`src/rtl/tcbm_drive_ctrl.sv`:
```
// rtl/tcbm_drive_ctrl.sv - drive-side TCBM handshake sequencer for the paddle link
// DAV is synchronised and settled in one shift chain; the FSM and every output are registered.
module tcbm_drive_ctrl #(
  parameter int              SETTLE  = 2,
  parameter int              TO_W    = 16,
  parameter logic [TO_W-1:0] TIMEOUT = 16'hFFFF
) (
  input  logic       i_clock,
  input  logic       i_reset,
  input  logic       i_dav,
  input  logic [7:0] i_pa_in,
  output logic [7:0] o_pa_out,
  output logic       o_pa_oe,
  output logic       o_ack,
  output logic [1:0] o_status,
  output logic [7:0] o_rx_data,
  output logic       o_rx_is_cmd,
  output logic       o_rx_valid,
  input  logic       i_rx_ready,
  input  logic [7:0] i_tx_data,
  input  logic [1:0] i_tx_status,
  input  logic       i_tx_valid,
  output logic       o_tx_ready,
  input  logic [1:0] i_status_in,
  output logic       o_busy,
  output logic       o_err_timeout,
  output logic       o_err_code
);

  // Two synchroniser stages, SETTLE settle stages, one stage for edge compare.
  localparam int              SYNC_LEN = SETTLE + 3;
  localparam logic [TO_W-1:0] TO_LAST  = TIMEOUT - TO_W'(1);

  typedef enum logic [2:0] {
    S_IDLE,
    S_CODE,
    S_WAIT_HI,
    S_WR_HOLD,
    S_RD_FETCH,
    S_RD_PRESENT,
    S_RD_RELEASE
  } state_t;

  state_t              r_state;
  logic [SYNC_LEN-1:0] r_dav_sh;
  logic [7:0]          r_code;
  logic [TO_W-1:0]     r_to_cnt;
  logic                r_ack;
  logic                r_pa_oe;
  logic [7:0]          r_pa_out;
  logic [1:0]          r_status;
  logic [7:0]          r_rx_data;
  logic                r_rx_is_cmd;
  logic                r_rx_valid;
  logic                r_tx_ready;
  logic                r_busy;
  logic                r_err_timeout;
  logic                r_err_code;

  state_t     w_state_nxt;
  logic [7:0] w_code_nxt;
  logic       w_ack_nxt;
  logic       w_pa_oe_nxt;
  logic [7:0] w_pa_out_nxt;
  logic [1:0] w_status_nxt;
  logic [7:0] w_rx_data_nxt;
  logic       w_rx_is_cmd_nxt;
  logic       w_rx_valid_nxt;
  logic       w_tx_ready_nxt;
  logic       w_err_timeout_nxt;
  logic       w_err_code_nxt;
  logic       w_dav_fall;
  logic       w_dav_rise;
  logic       w_code_ok;

  assign w_dav_fall = r_dav_sh[SYNC_LEN-1] & ~r_dav_sh[SYNC_LEN-2];
  assign w_dav_rise = ~r_dav_sh[SYNC_LEN-1] & r_dav_sh[SYNC_LEN-2];
  assign w_code_ok  = (i_pa_in == 8'h81) || (i_pa_in == 8'h82) ||
                      (i_pa_in == 8'h83) || (i_pa_in == 8'h84);

  always_ff @(posedge i_clock or posedge i_reset) begin
    if (i_reset) begin
      r_state       <= S_IDLE;
      r_dav_sh      <= '1;
      r_code        <= '0;
      r_to_cnt      <= '0;
      r_ack         <= 1'b1;
      r_pa_oe       <= 1'b0;
      r_pa_out      <= '0;
      r_status      <= '0;
      r_rx_data     <= '0;
      r_rx_is_cmd   <= 1'b0;
      r_rx_valid    <= 1'b0;
      r_tx_ready    <= 1'b0;
      r_busy        <= 1'b0;
      r_err_timeout <= 1'b0;
      r_err_code    <= 1'b0;
    end else begin
      r_state       <= w_state_nxt;
      r_dav_sh      <= {r_dav_sh[SYNC_LEN-2:0], i_dav};
      r_code        <= w_code_nxt;
      r_ack         <= w_ack_nxt;
      r_pa_oe       <= w_pa_oe_nxt;
      r_pa_out      <= w_pa_out_nxt;
      r_status      <= w_status_nxt;
      r_rx_data     <= w_rx_data_nxt;
      r_rx_is_cmd   <= w_rx_is_cmd_nxt;
      r_rx_valid    <= w_rx_valid_nxt;
      r_tx_ready    <= w_tx_ready_nxt;
      r_busy        <= (w_state_nxt != S_IDLE);
      r_err_timeout <= w_err_timeout_nxt;
      r_err_code    <= w_err_code_nxt;
      if (r_state == S_IDLE || w_state_nxt != r_state) begin
        r_to_cnt <= '0;
      end else begin
        r_to_cnt <= r_to_cnt + TO_W'(1);
      end
    end
  end

  always_comb begin
    w_state_nxt       = r_state;
    w_code_nxt        = r_code;
    w_ack_nxt         = r_ack;
    w_pa_oe_nxt       = r_pa_oe;
    w_pa_out_nxt      = r_pa_out;
    w_status_nxt      = r_status;
    w_rx_data_nxt     = r_rx_data;
    w_rx_is_cmd_nxt   = r_rx_is_cmd;
    w_rx_valid_nxt    = r_rx_valid;
    w_tx_ready_nxt    = 1'b0;
    w_err_timeout_nxt = 1'b0;
    w_err_code_nxt    = 1'b0;

    case (r_state)
      S_IDLE: begin
        if (w_dav_fall) begin
          w_code_nxt = i_pa_in;
          if (w_code_ok) begin
            w_ack_nxt   = 1'b0;
            w_state_nxt = S_CODE;
          end else begin
            w_err_code_nxt = 1'b1;
            w_state_nxt    = S_WAIT_HI;
          end
        end
      end
      S_WAIT_HI: begin
        if (w_dav_rise) w_state_nxt = S_IDLE;
      end
      S_CODE: begin
        if (w_dav_rise) begin
          if (r_code == 8'h81 || r_code == 8'h82) begin
            w_rx_data_nxt   = i_pa_in;
            w_rx_is_cmd_nxt = (r_code == 8'h81);
            w_rx_valid_nxt  = 1'b1;
            w_state_nxt     = S_WR_HOLD;
          end else if (r_code == 8'h83) begin
            w_state_nxt = S_RD_FETCH;
          end else begin
            w_status_nxt = i_status_in;
            w_ack_nxt    = 1'b1;
            w_state_nxt  = S_IDLE;
          end
        end
      end
      S_WR_HOLD: begin
        if (r_rx_valid && i_rx_ready) begin
          w_rx_valid_nxt = 1'b0;
          w_status_nxt   = i_status_in;
          w_ack_nxt      = 1'b1;
          w_state_nxt    = S_IDLE;
        end
      end
      S_RD_FETCH: begin
        // r_tx_ready marks the byte as taken; ack follows one clock after pa_oe.
        if (r_tx_ready) begin
          w_ack_nxt   = 1'b1;
          w_state_nxt = S_RD_PRESENT;
        end else if (i_tx_valid) begin
          w_tx_ready_nxt = 1'b1;
          w_pa_out_nxt   = i_tx_data;
          w_status_nxt   = i_tx_status;
          w_pa_oe_nxt    = 1'b1;
        end
      end
      S_RD_PRESENT: begin
        if (!r_pa_oe) begin
          w_ack_nxt   = 1'b0;
          w_state_nxt = S_RD_RELEASE;
        end else if (w_dav_fall) begin
          w_pa_oe_nxt = 1'b0;
        end
      end
      S_RD_RELEASE: begin
        if (w_dav_rise) begin
          w_ack_nxt   = 1'b1;
          w_state_nxt = S_IDLE;
        end
      end
      default: w_state_nxt = S_IDLE;
    endcase

    // A real transition in the final waiting clock wins over the abort.
    if (r_state != S_IDLE && w_state_nxt == r_state && r_to_cnt == TO_LAST) begin
      w_state_nxt       = S_IDLE;
      w_pa_oe_nxt       = 1'b0;
      w_rx_valid_nxt    = 1'b0;
      w_tx_ready_nxt    = 1'b0;
      w_ack_nxt         = 1'b1;
      w_status_nxt      = 2'b00;
      w_err_timeout_nxt = 1'b1;
    end
  end

  assign o_pa_out      = r_pa_out;
  assign o_pa_oe       = r_pa_oe;
  assign o_ack         = r_ack;
  assign o_status      = r_status;
  assign o_rx_data     = r_rx_data;
  assign o_rx_is_cmd   = r_rx_is_cmd;
  assign o_rx_valid    = r_rx_valid;
  assign o_tx_ready    = r_tx_ready;
  assign o_busy        = r_busy;
  assign o_err_timeout = r_err_timeout;
  assign o_err_code    = r_err_code;

endmodule

```
`config.mk`:
```
export PLATFORM = ihp-sg13g2
export DESIGN_NAME = tcbm_drive_ctrl
export DESIGN_NICKNAME = d
export VERILOG_FILES = /design/src/rtl/tcbm_drive_ctrl.sv
export SDC_FILE = /design/constraint.sdc
export NUM_CORES = 1
export LEC_CHECK = 0
export ABC_CLOCK_PERIOD_IN_PS = 3400
export BUFFER_PORTS_ARGS = -buffer_cell sg13g2_buf_2
export CAP_MARGIN = 5
export CORE_ASPECT_RATIO = 1.1
export CORE_MARGIN = 24
export CORE_UTILIZATION = 55
export DETAILED_ROUTE_END_ITERATION = 12
export HOLD_SLACK_MARGIN = 0.1
export PLACE_DENSITY = 0.91
export SLEW_MARGIN = 25
export SYNTH_ARGS = -nofsm -noshare
export SYNTH_HDL_FRONTEND = slang
export SYNTH_SLANG_ARGS = --single-unit
```
`constraint.sdc`:
```
create_clock -name i_clock -period 3.4 [get_ports i_clock]
set_input_delay 0.51 -clock i_clock [delete_from_list [all_inputs] [get_ports i_clock]]
set_output_delay 0.51 -clock i_clock [all_outputs]
set_load 0.005 [all_outputs]
```
==> results of run 1 <==
-- cell type report --
type	instances	area, sq um	area share, %
flip-flops and latches	58	2840	48.8
multi-input cells	176	1920	33.0
inverters	10	54.4	0.934
repair buffers	68	584	10.0
clock inverters	6	32.7	0.561
clock buffers	17	392	6.73
-- routing by layer --
layer / track usage (%) / part of all wire, % / vias up
Metal5: 0 / 0.22 / -
Metal4: 0 / 5.6 / 2
Metal3: 8.14 / 38 / 68
Metal2: 17.5 / 56 / 936
Metal1: - / - / 1072
-- registers in the layout, indices dropped and copies added, names as in the netlist --
name,cells
r_to_cnt,16
o_rx_valid,1
r_code,8
r_dav_sh,5
o_status,2
o_pa_oe,1
o_rx_is_cmd,1
r_state,3
o_ack,1
o_pa_out,8
o_err_timeout,1
o_rx_data,8
o_tx_ready,1
o_busy,1
o_err_code,1
-- worst max-delay path: stages (launching register included) --
cell and delay, ns:
dfrbpq_1 0.25, buf_1 0.16, nor2b_1 0.16, nor2b_1 0.18
nand3_1 0.27, nand4_1 0.14, a221oi_1 0.21, buf_1 0.18
o21ai_1 0.12, a21o_1 0.15, mux2_1 0.16
-- cells in the mapped netlist (all sizes together) --
cell | n | area, sq um
or2 | 2 | 18.1
and2 | 4 | 36.3
a22oi | 1 | 10.8
xor2 | 7 | 102
and4 | 1 | 14.5
xnor2 | 9 | 131
a221oi | 5 | 72.6
nand2b | 12 | 109
and3 | 1 | 12.7
or3 | 1 | 12.7
mux2 | 26 | 472
nor2b | 9 | 85.3
nor2 | 36 | 261
or4 | 1 | 14.5
nand3 | 8 | 72.6
dfrbpq | 58 | 2840
o21ai | 13 | 118
nor3 | 5 | 45.4
buf | 11 | 145
a21o | 2 | 25.4
nand2 | 15 | 109
nand3b | 2 | 25.4
a21oi | 6 | 54.4
nand4 | 8 | 87.1
inv | 10 | 54.4
nor4 | 2 | 32.7
-- power breakdown --
group          switching, mW  internal [mW]
clock network          0.192          0.359
registers             0.0410           1.04
logic                  0.131          0.117
total                  0.364           1.52
-- worst max-delay path by stage --
stage | slack (ns) | endpoint | from
finish | 1.28 | o_status[0] | r_state[0]
floorplan | 1.63 | r_to_cnt[0] | i_pa_in[6]
global route | 1.09 | o_status[0] | r_state[0]
global placement | 1.18 | o_status[1] | i_pa_in[6]
detailed placement | 1.07 | o_status[0] | i_pa_in[6]
CTS | 1.31 | o_status[0] | r_state[0]
-- through the flow --
| stage | setup slack (ns) | power, mW | instances |
|---|---|---|---|
| 6_report | 1.28 | 1.88 | 335 |
| 3_3_place_gp | 1.18 | 1.33 | 312 |
| 4_1_cts | 1.31 | 1.89 | 335 |
| 2_1_floorplan | 1.63 | 1.28 | 255 |
| 3_5_place_dp | 1.07 | 1.34 | 312 |
| 5_1_grt | 1.09 | 1.96 | 335 |
-- logic make-up after synthesis --
family                 count (synthesis)  synth area share (%)
AO/OA/AOI/OAI                         27                  5.67
XOR/XNOR                              16                  4.68
buffers and inverters                 21                  4.02
flip-flops                            58                  57.3
multiplexers                          26                  9.51
AND/OR/NAND/NOR                      107                  18.9
==> impl_metrics.json, run 1 <==
{
  "hold_end": "r_dav_sh[1]",
  "insertion_delay_ns": 0.33,
  "start_util_pct": 58.2,
  "cts_hold_buffers": 0,
  "yosysWarnings": 1,
  "place.gp.congestion": 0.506,
  "drv_fanout": 1,
  "wl_metal2_mm": 4.87,
  "avgSynthCellArea_sq_um": 19.5,
  "final_core_util_pct": 68.3,
  "layout_commonest_cell": "dfrbpq_1",
  "num_vias": 2078,
  "crit_arrival_ns": 2.33,
  "dr_wl_metal4_um": 482,
  "firstDrtPassIters": 4,
  "wl_metal3_mm": 3.30,
  "synth_seq_cells": 58,
  "critPathMaxFanout": 8,
  "dr.first_iter.drc_count": 149,
  "status": "finished with violations",
  "fin_hold_ws_ns": 0.198,
  "max_slew_margin_pct": 83.4,
  "fmax_mhz": 472,
  "r2r_start": "r_state[0]",
  "cts_resized": 0,
  "violations": "fanout limit",
  "tns_ns": 0,
  "reg2reg_slack_ns": 1.28,
  "antenna_found_initial": 0,
  "cts.htree.levels": 4,
  "port_buffers": 50,
  "cts_sinks": 58,
  "powerDensity_nw_per_um2": 323,
  "required_ns": 3.61,
  "crit_type": "reg -> reg",
  "finalClockSkew_ns": 0.00288,
  "cts_buffers": 17,
  "cts_max_path_buffers": 2,
  "area_growth_pct": 17.4,
  "hold_path_depth": 0,
  "n_fill_cell": 395,
  "finalSetupViolCount": 0,
  "viasPerCell": 6.20,
  "start_kind": "register",
  "wire_per_inst_um": 25.9,
  "seq_area_frac_synth_pct": 57.3,
  "cts_setup_buffers": 0,
  "grt_pass1_vias": 2116,
  "hold_violations": 0,
  "core-area_sq_um": 8530,
  "rsz0062_at_grt": "false",
  "post-route-min-period_ns": 2.12,
  "clk_pin_slew_worst_paths_ns": 0.03,
  "mostFrequentLayoutCells": "dfrbpq_1 (58), buf_2 (50), nor2_1 (36), mux2_1 (26), buf_1 (18)",
  "ant_nets": 0,
  "track_usage_pct": 6.11,
  "rows": 25,
  "tap_cells": 0,
  "diodes": 0,
  "min_from": "r_dav_sh[0]",
  "synth_cells": 255,
  "fin_crit_sh_pct": 62.3,
  "root_buffer": "buf_4",
  "drive_above_1_share_pct": 20.9,
  "reg2regPathDepth": 10,
  "syn_area_sq_um": 4960,
  "rr_endpoint": "o_status[0]",
  "worstHoldPathType": "reg -> reg",
  "wirelength_mm": 8.67,
  "finalInstanceArea_sq_um": 5830,
  "vdd_ir_drop_max_mv": 2.81,
  "synthesis.nets": 280,
  "ys_types": 31,
  "overflow": 0,
  "maxCapViolCount": 0,
  "cp-end-kind": "register",
  "fp.dieH_um": 148,
  "slew_viol_final": 0,
  "grt_pass1_wl_mm": 13.8,
  "dp_hpwl_mm": 6.74,
  "drc": 0,
  "die_w_um": 139,
  "final_nets": 356,
  "grt_max_degree": 17,
  "die_area_sq_um": 20500,
  "tightest_slew_ns": 0.417,
  "cts_tree": "done",
  "leakagePower_nw": 208,
  "num_io_pins": 51,
  "place_area_sq_um": 5400
}
(Power assumes the default switching activity.)
==> inputs of run 2 (changes only) <==
ABC_CLOCK_PERIOD_IN_PS = 2150   (was 3400)
clock period = 2.15 ns   (was 3.4 ns; I/O delays follow)
==> impl_metrics.json, run 2 (synthesis gave the netlist of run 1 again) <==
{
  "min_from": "i_tx_data[0]",
  "place_ws_ns": 0.232,
  "crit_type": "reg -> reg",
  "cp_num_buf_inv": 2,
  "cp_cell_sequence": "buf_1 -> nor2b_2 -> and2_1 -> a221oi_1 -> nand4_1 -> a221oi_1 -> buf_1 -> o21ai_1 -> a21o_1 -> mux2_1",
  "slew_viol_final": 0,
  "tap_cells": 0,
  "cts_max_path_buffers": 2,
  "worstHoldPathType": "in -> reg",
  "cp-end-kind": "register",
  "start_kind": "register",
  "leakagePower_nw": 209,
  "vdd_ir_drop_max_mv": 4.42,
  "wire_per_inst_um": 25.5,
  "ant_nets": 0,
  "cpPeakStageDelay_ns": 0.24,
  "rsz0062_at_grt": "false",
  "tightest_slew_ns": 0.269,
  "place.gp.congestion": 0.517,
  "fin_crit_sh_pct": 88.8,
  "cp-startpoint": "r_state[0]",
  "cts.htree.levels": 4,
  "tns_ns": 0,
  "mostFrequentLayoutCells": "dfrbpq_1 (58), buf_2 (50), nor2_1 (36), mux2_1 (26), buf_1 (19)",
  "cts_tree": "done",
  "fmax_mhz": 524,
  "diodes": 0,
  "violations": "fanout limit",
  "status": "finished with violations",
  "finalClockSkew_ns": 0.00432,
  "hold_violations": 0,
  "grt_pass1_vias": 2102,
  "antenna_found_initial": 0,
  "powerDensity_nw_per_um2": 508,
  "viasPerCell": 5.93,
  "dr.first_iter.drc_count": 115,
  "grt_max_degree": 17,
  "drive_above_1_share_pct": 20.8,
  "start_util_pct": 58.2,
  "cts_setup_buffers": 0,
  "critPathMaxFanout": 8,
  "port_buffers": 50,
  "wirelength_mm": 8.59,
  "core-area_sq_um": 8530,
  "n_fill_cell": 377,
  "track_usage_pct": 6.07,
  "drv_fanout": 1,
  "largest_register_ffs": 16,
  "die_area_sq_um": 20500,
  "cts_sinks": 58,
  "layout_commonest_cell": "dfrbpq_1",
  "post-route-min-period_ns": 1.91,
  "insertion_delay_ns": 0.33,
  "crit_arrival_ns": 2.12,
  "finalSetupViolCount": 0,
  "final_nets": 358,
  "grt_pass1_wl_mm": 13.6,
  "area_growth_pct": 17.9,
  "r2r_start": "r_state[0]",
  "maxCapViolCount": 0,
  "fp.dieH_um": 148,
  "setup_slack_ns": 0.241,
  "crit_slowest_cell": "a221oi_1",
  "num_vias": 1997,
  "firstDrtPassIters": 4,
  "root_buffer": "buf_4",
  "max_slew_margin_pct": 89.3,
  "drc": 0,
  "dp_hpwl_mm": 6.70,
  "rows": 25,
  "regMostFlops": "r_to_cnt",
  "required_ns": 2.36,
  "cts_buffers": 17,
  "overflow": 0,
  "num_io_pins": 51,
  "cts_resized": 0,
  "crit_family": "compound AO/OA/AOI/OAI gates",
  "cts_hold_buffers": 1,
  "clk_pin_slew_worst_paths_ns": 0.03,
  "die_w_um": 139
}
-- run 2: changes by cell type in the layout (fill, tap and decap cells not counted), sizes merged --
cell         delta
dlygate4sd3     +1
buf             +1
-- run 2: through the flow --
step | util, % | std cells | cell area (sq um) | power [mW] | hold slack (ns)
2_1_floorplan | - | 255 | 4960 | 2.03 | 0.184
3_3_place_gp | 63.4 | 313 | 5410 | 2.10 | 0.184
3_5_place_dp | 63.4 | 313 | 5410 | 2.11 | 0.186
4_1_cts | 68.6 | 337 | 5850 | 2.99 | 0.174
5_1_grt | 68.6 | 337 | 5850 | 3.10 | 0.162
6_report | 68.6 | 337 | 5850 | 2.97 | 0.184
-- run 2: final cells by class --
class	count	area, sq um	area share (%)
Sequential cell	58	2840	48.6
Multi-Input combinational cell	176	1920	32.8
Timing Repair Buffer	70	608	10.4
Clock buffer	17	392	6.70
Inverter	10	54.4	0.931
Clock inverter	6	32.7	0.558
-- run 2: per-layer routing --
metal,vias up,share of wire [%],wire [um],GRT usage (%)
Metal1,1076,-,-,-
Metal2,901,59,5060,16.8
Metal3,20,40,3440,8.39
Metal4,0,1.0,90,0.181
Metal5,-,0,0,0
-- run 2: path summary, 6_finish.rpt --
kind	end	slack (ns)	cells after the start
min in group asynchronous	r_dav_sh[0]	0.34	2
max in group asynchronous	o_status[0]	1.30	4
worst max-delay path	o_status[1]	0.24	10
worst max register to register	o_status[1]	0.24	10
worst min register to register	r_dav_sh[2]	0.19	0
worst min-delay path	o_pa_out[0]	0.18	2
-- run 2: where the power goes --
| part | switching, mW | internal, mW |
|---|---|---|
| clock | 0.306 | 0.568 |
| combinational | 0.200 | 0.186 |
| sequential | 0.0638 | 1.65 |
==> inputs of run 3 (changes only) <==
ABC_CLOCK_PERIOD_IN_PS = 2500   (was 2150)
CORE_UTILIZATION = 40   (was 55)
PLACE_DENSITY = 0.71   (was 0.91)
REMOVE_ABC_BUFFERS = 1   (was default)
clock period = 2.5 ns   (was 2.15 ns; I/O delays follow)
==> impl_metrics.json, run 3 (synthesis gave the netlist of run 1 again) <==
{
  "drc": 0,
  "diodes": 0,
  "cts.htree.levels": 4,
  "cts_hold_buffers": 0,
  "gr-usage-metal3_pct": 7.40,
  "maxCapViolCount": 0,
  "cts_max_path_buffers": 2,
  "insertion_delay_ns": 0.33,
  "rsz0062_at_grt": "false",
  "overflow": 0,
  "critPathMaxFanout": 8,
  "num_io_pins": 51,
  "wire_per_inst_um": 24.8,
  "post-route-min-period_ns": 2.02,
  "violations": "fanout limit",
  "grt_pass1_wl_mm": 13.3,
  "vdd_ir_drop_max_mv": 4.47,
  "worstHoldPathType": "in -> reg",
  "p_total_mw": 2.56,
  "largest_register_ffs": 16,
  "cts_buffers": 17,
  "place_area_sq_um": 5410,
  "grt_pass1_vias": 2102,
  "dr.first_iter.drc_count": 101,
  "cts_resized": 0,
  "mostFrequentLayoutCells": "dfrbpq_1 (58), buf_2 (51), nor2_1 (36), mux2_1 (26), buf_1 (18)",
  "rows": 30,
  "status": "finished with violations",
  "start_kind": "register",
  "finalSetupViolCount": 0,
  "ant_nets": 0,
  "fin_crit_sh_pct": 80.6,
  "finalInstanceArea_sq_um": 5840,
  "setup_slack_ns": 0.485,
  "num_vias": 1994,
  "place_ws_ns": 0.402,
  "cp-end-kind": "register",
  "drv_fanout": 1,
  "start_util_pct": 41.3,
  "crit_arrival_ns": 2.23,
  "tns_ns": 0,
  "clk_pin_slew_worst_paths_ns": 0.03,
  "required_ns": 2.71,
  "die_area_sq_um": 25400,
  "tightest_slew_ns": 0.355,
  "slew_viol_final": 0,
  "tap_cells": 0,
  "cts_setup_buffers": 0,
  "area_growth_pct": 17.6,
  "die_w_um": 154,
  "grt_busiest_layer": "Metal2",
  "place.gp.congestion": 0.514,
  "root_buffer": "buf_4",
  "core-area_sq_um": 12000,
  "grt_max_degree": 17,
  "track_usage_pct": 4.82,
  "firstDrtPassIters": 4,
  "crit_type": "reg -> reg",
  "port_buffers": 50,
  "powerDensity_nw_per_um2": 438,
  "layout_commonest_cell": "dfrbpq_1",
  "metal4_usage_pct": 0,
  "fmax_mhz": 496,
  "leakagePower_nw": 418,
  "hold_violations": 0,
  "max_slew_margin_pct": 85.8,
  "final_nets": 357,
  "cts_sinks": 58,
  "regMostFlops": "r_to_cnt",
  "cts_tree": "done",
  "viasPerCell": 5.93,
  "dp_hpwl_mm": 6.39,
  "wirelength_mm": 8.32,
  "metal2_usage_pct": 12.5,
  "finalClockSkew_ns": 0.00254,
  "antenna_found_initial": 0,
  "drive_above_1_share_pct": 21.1,
  "fp.dieH_um": 165
}
-- run 3: cell count changes in the layout (fill, tap and decap cells not counted), sizes merged --
cell	previous run	this run
dlygate4sd3	1	0
-- run 3: path summary, 6_finish.rpt --
kind	start	end	slack [ns]	cells after the start
worst max register to register	r_state[0]	o_status[1]	0.48	10
worst max-delay path	r_state[0]	o_status[1]	0.48	10
worst min-delay path	i_dav	r_dav_sh[0]	0.15	2
max in group asynchronous	i_reset	o_ack	1.60	4
worst min register to register	r_dav_sh[2]	r_dav_sh[3]	0.19	0
min in group asynchronous	i_reset	r_to_cnt[10]	0.38	2
-- run 3: power breakdown --
part	switching (mW)	internal (mW)
sequential	0.0522	1.42
combinational	0.172	0.159
clock	0.266	0.488
total	0.491	2.06
-- run 3: per-stage QoR --
| stage | hold WS (ns) | std cells | util [%] |
|---|---|---|---|
| global placement | 0.184 | 313 | 45.0 |
| finish | 0.151 | 336 | 48.5 |
| detailed placement | 0.188 | 313 | 45.0 |
| global route | 0.129 | 336 | 48.5 |
| floorplan | 0.184 | 244 | - |
| CTS | 0.136 | 336 | 48.5 |
-- run 3: metal layers --
| metal | vias up | wire length (um) |
|---|---|---|
| Metal4 | 0 | 77 |
| Metal1 | 1078 | - |
| Metal3 | 20 | 3590 |
| Metal2 | 896 | 4650 |
| Metal5 | - | 0 |
-- run 3: cell type report --
class / instances / area, sq um
inverter: 10 / 54.4
timing repair buffer: 69 / 593
clock buffer: 17 / 392
multi-input combinational: 176 / 1920
clock inverter: 6 / 32.7
fill: 698 / 6190
sequential: 58 / 2840
-- run 3: worst max-delay path: stages, from the launching register on --
cell and delay, ns:
dfrbpq_1 0.22, buf_1 0.14, nor2b_2 0.12, and2_1 0.09
a221oi_1 0.21, nand4_1 0.19, a221oi_1 0.36, buf_2 0.21
o21ai_1 0.07, a21o_1 0.14, mux2_1 0.14
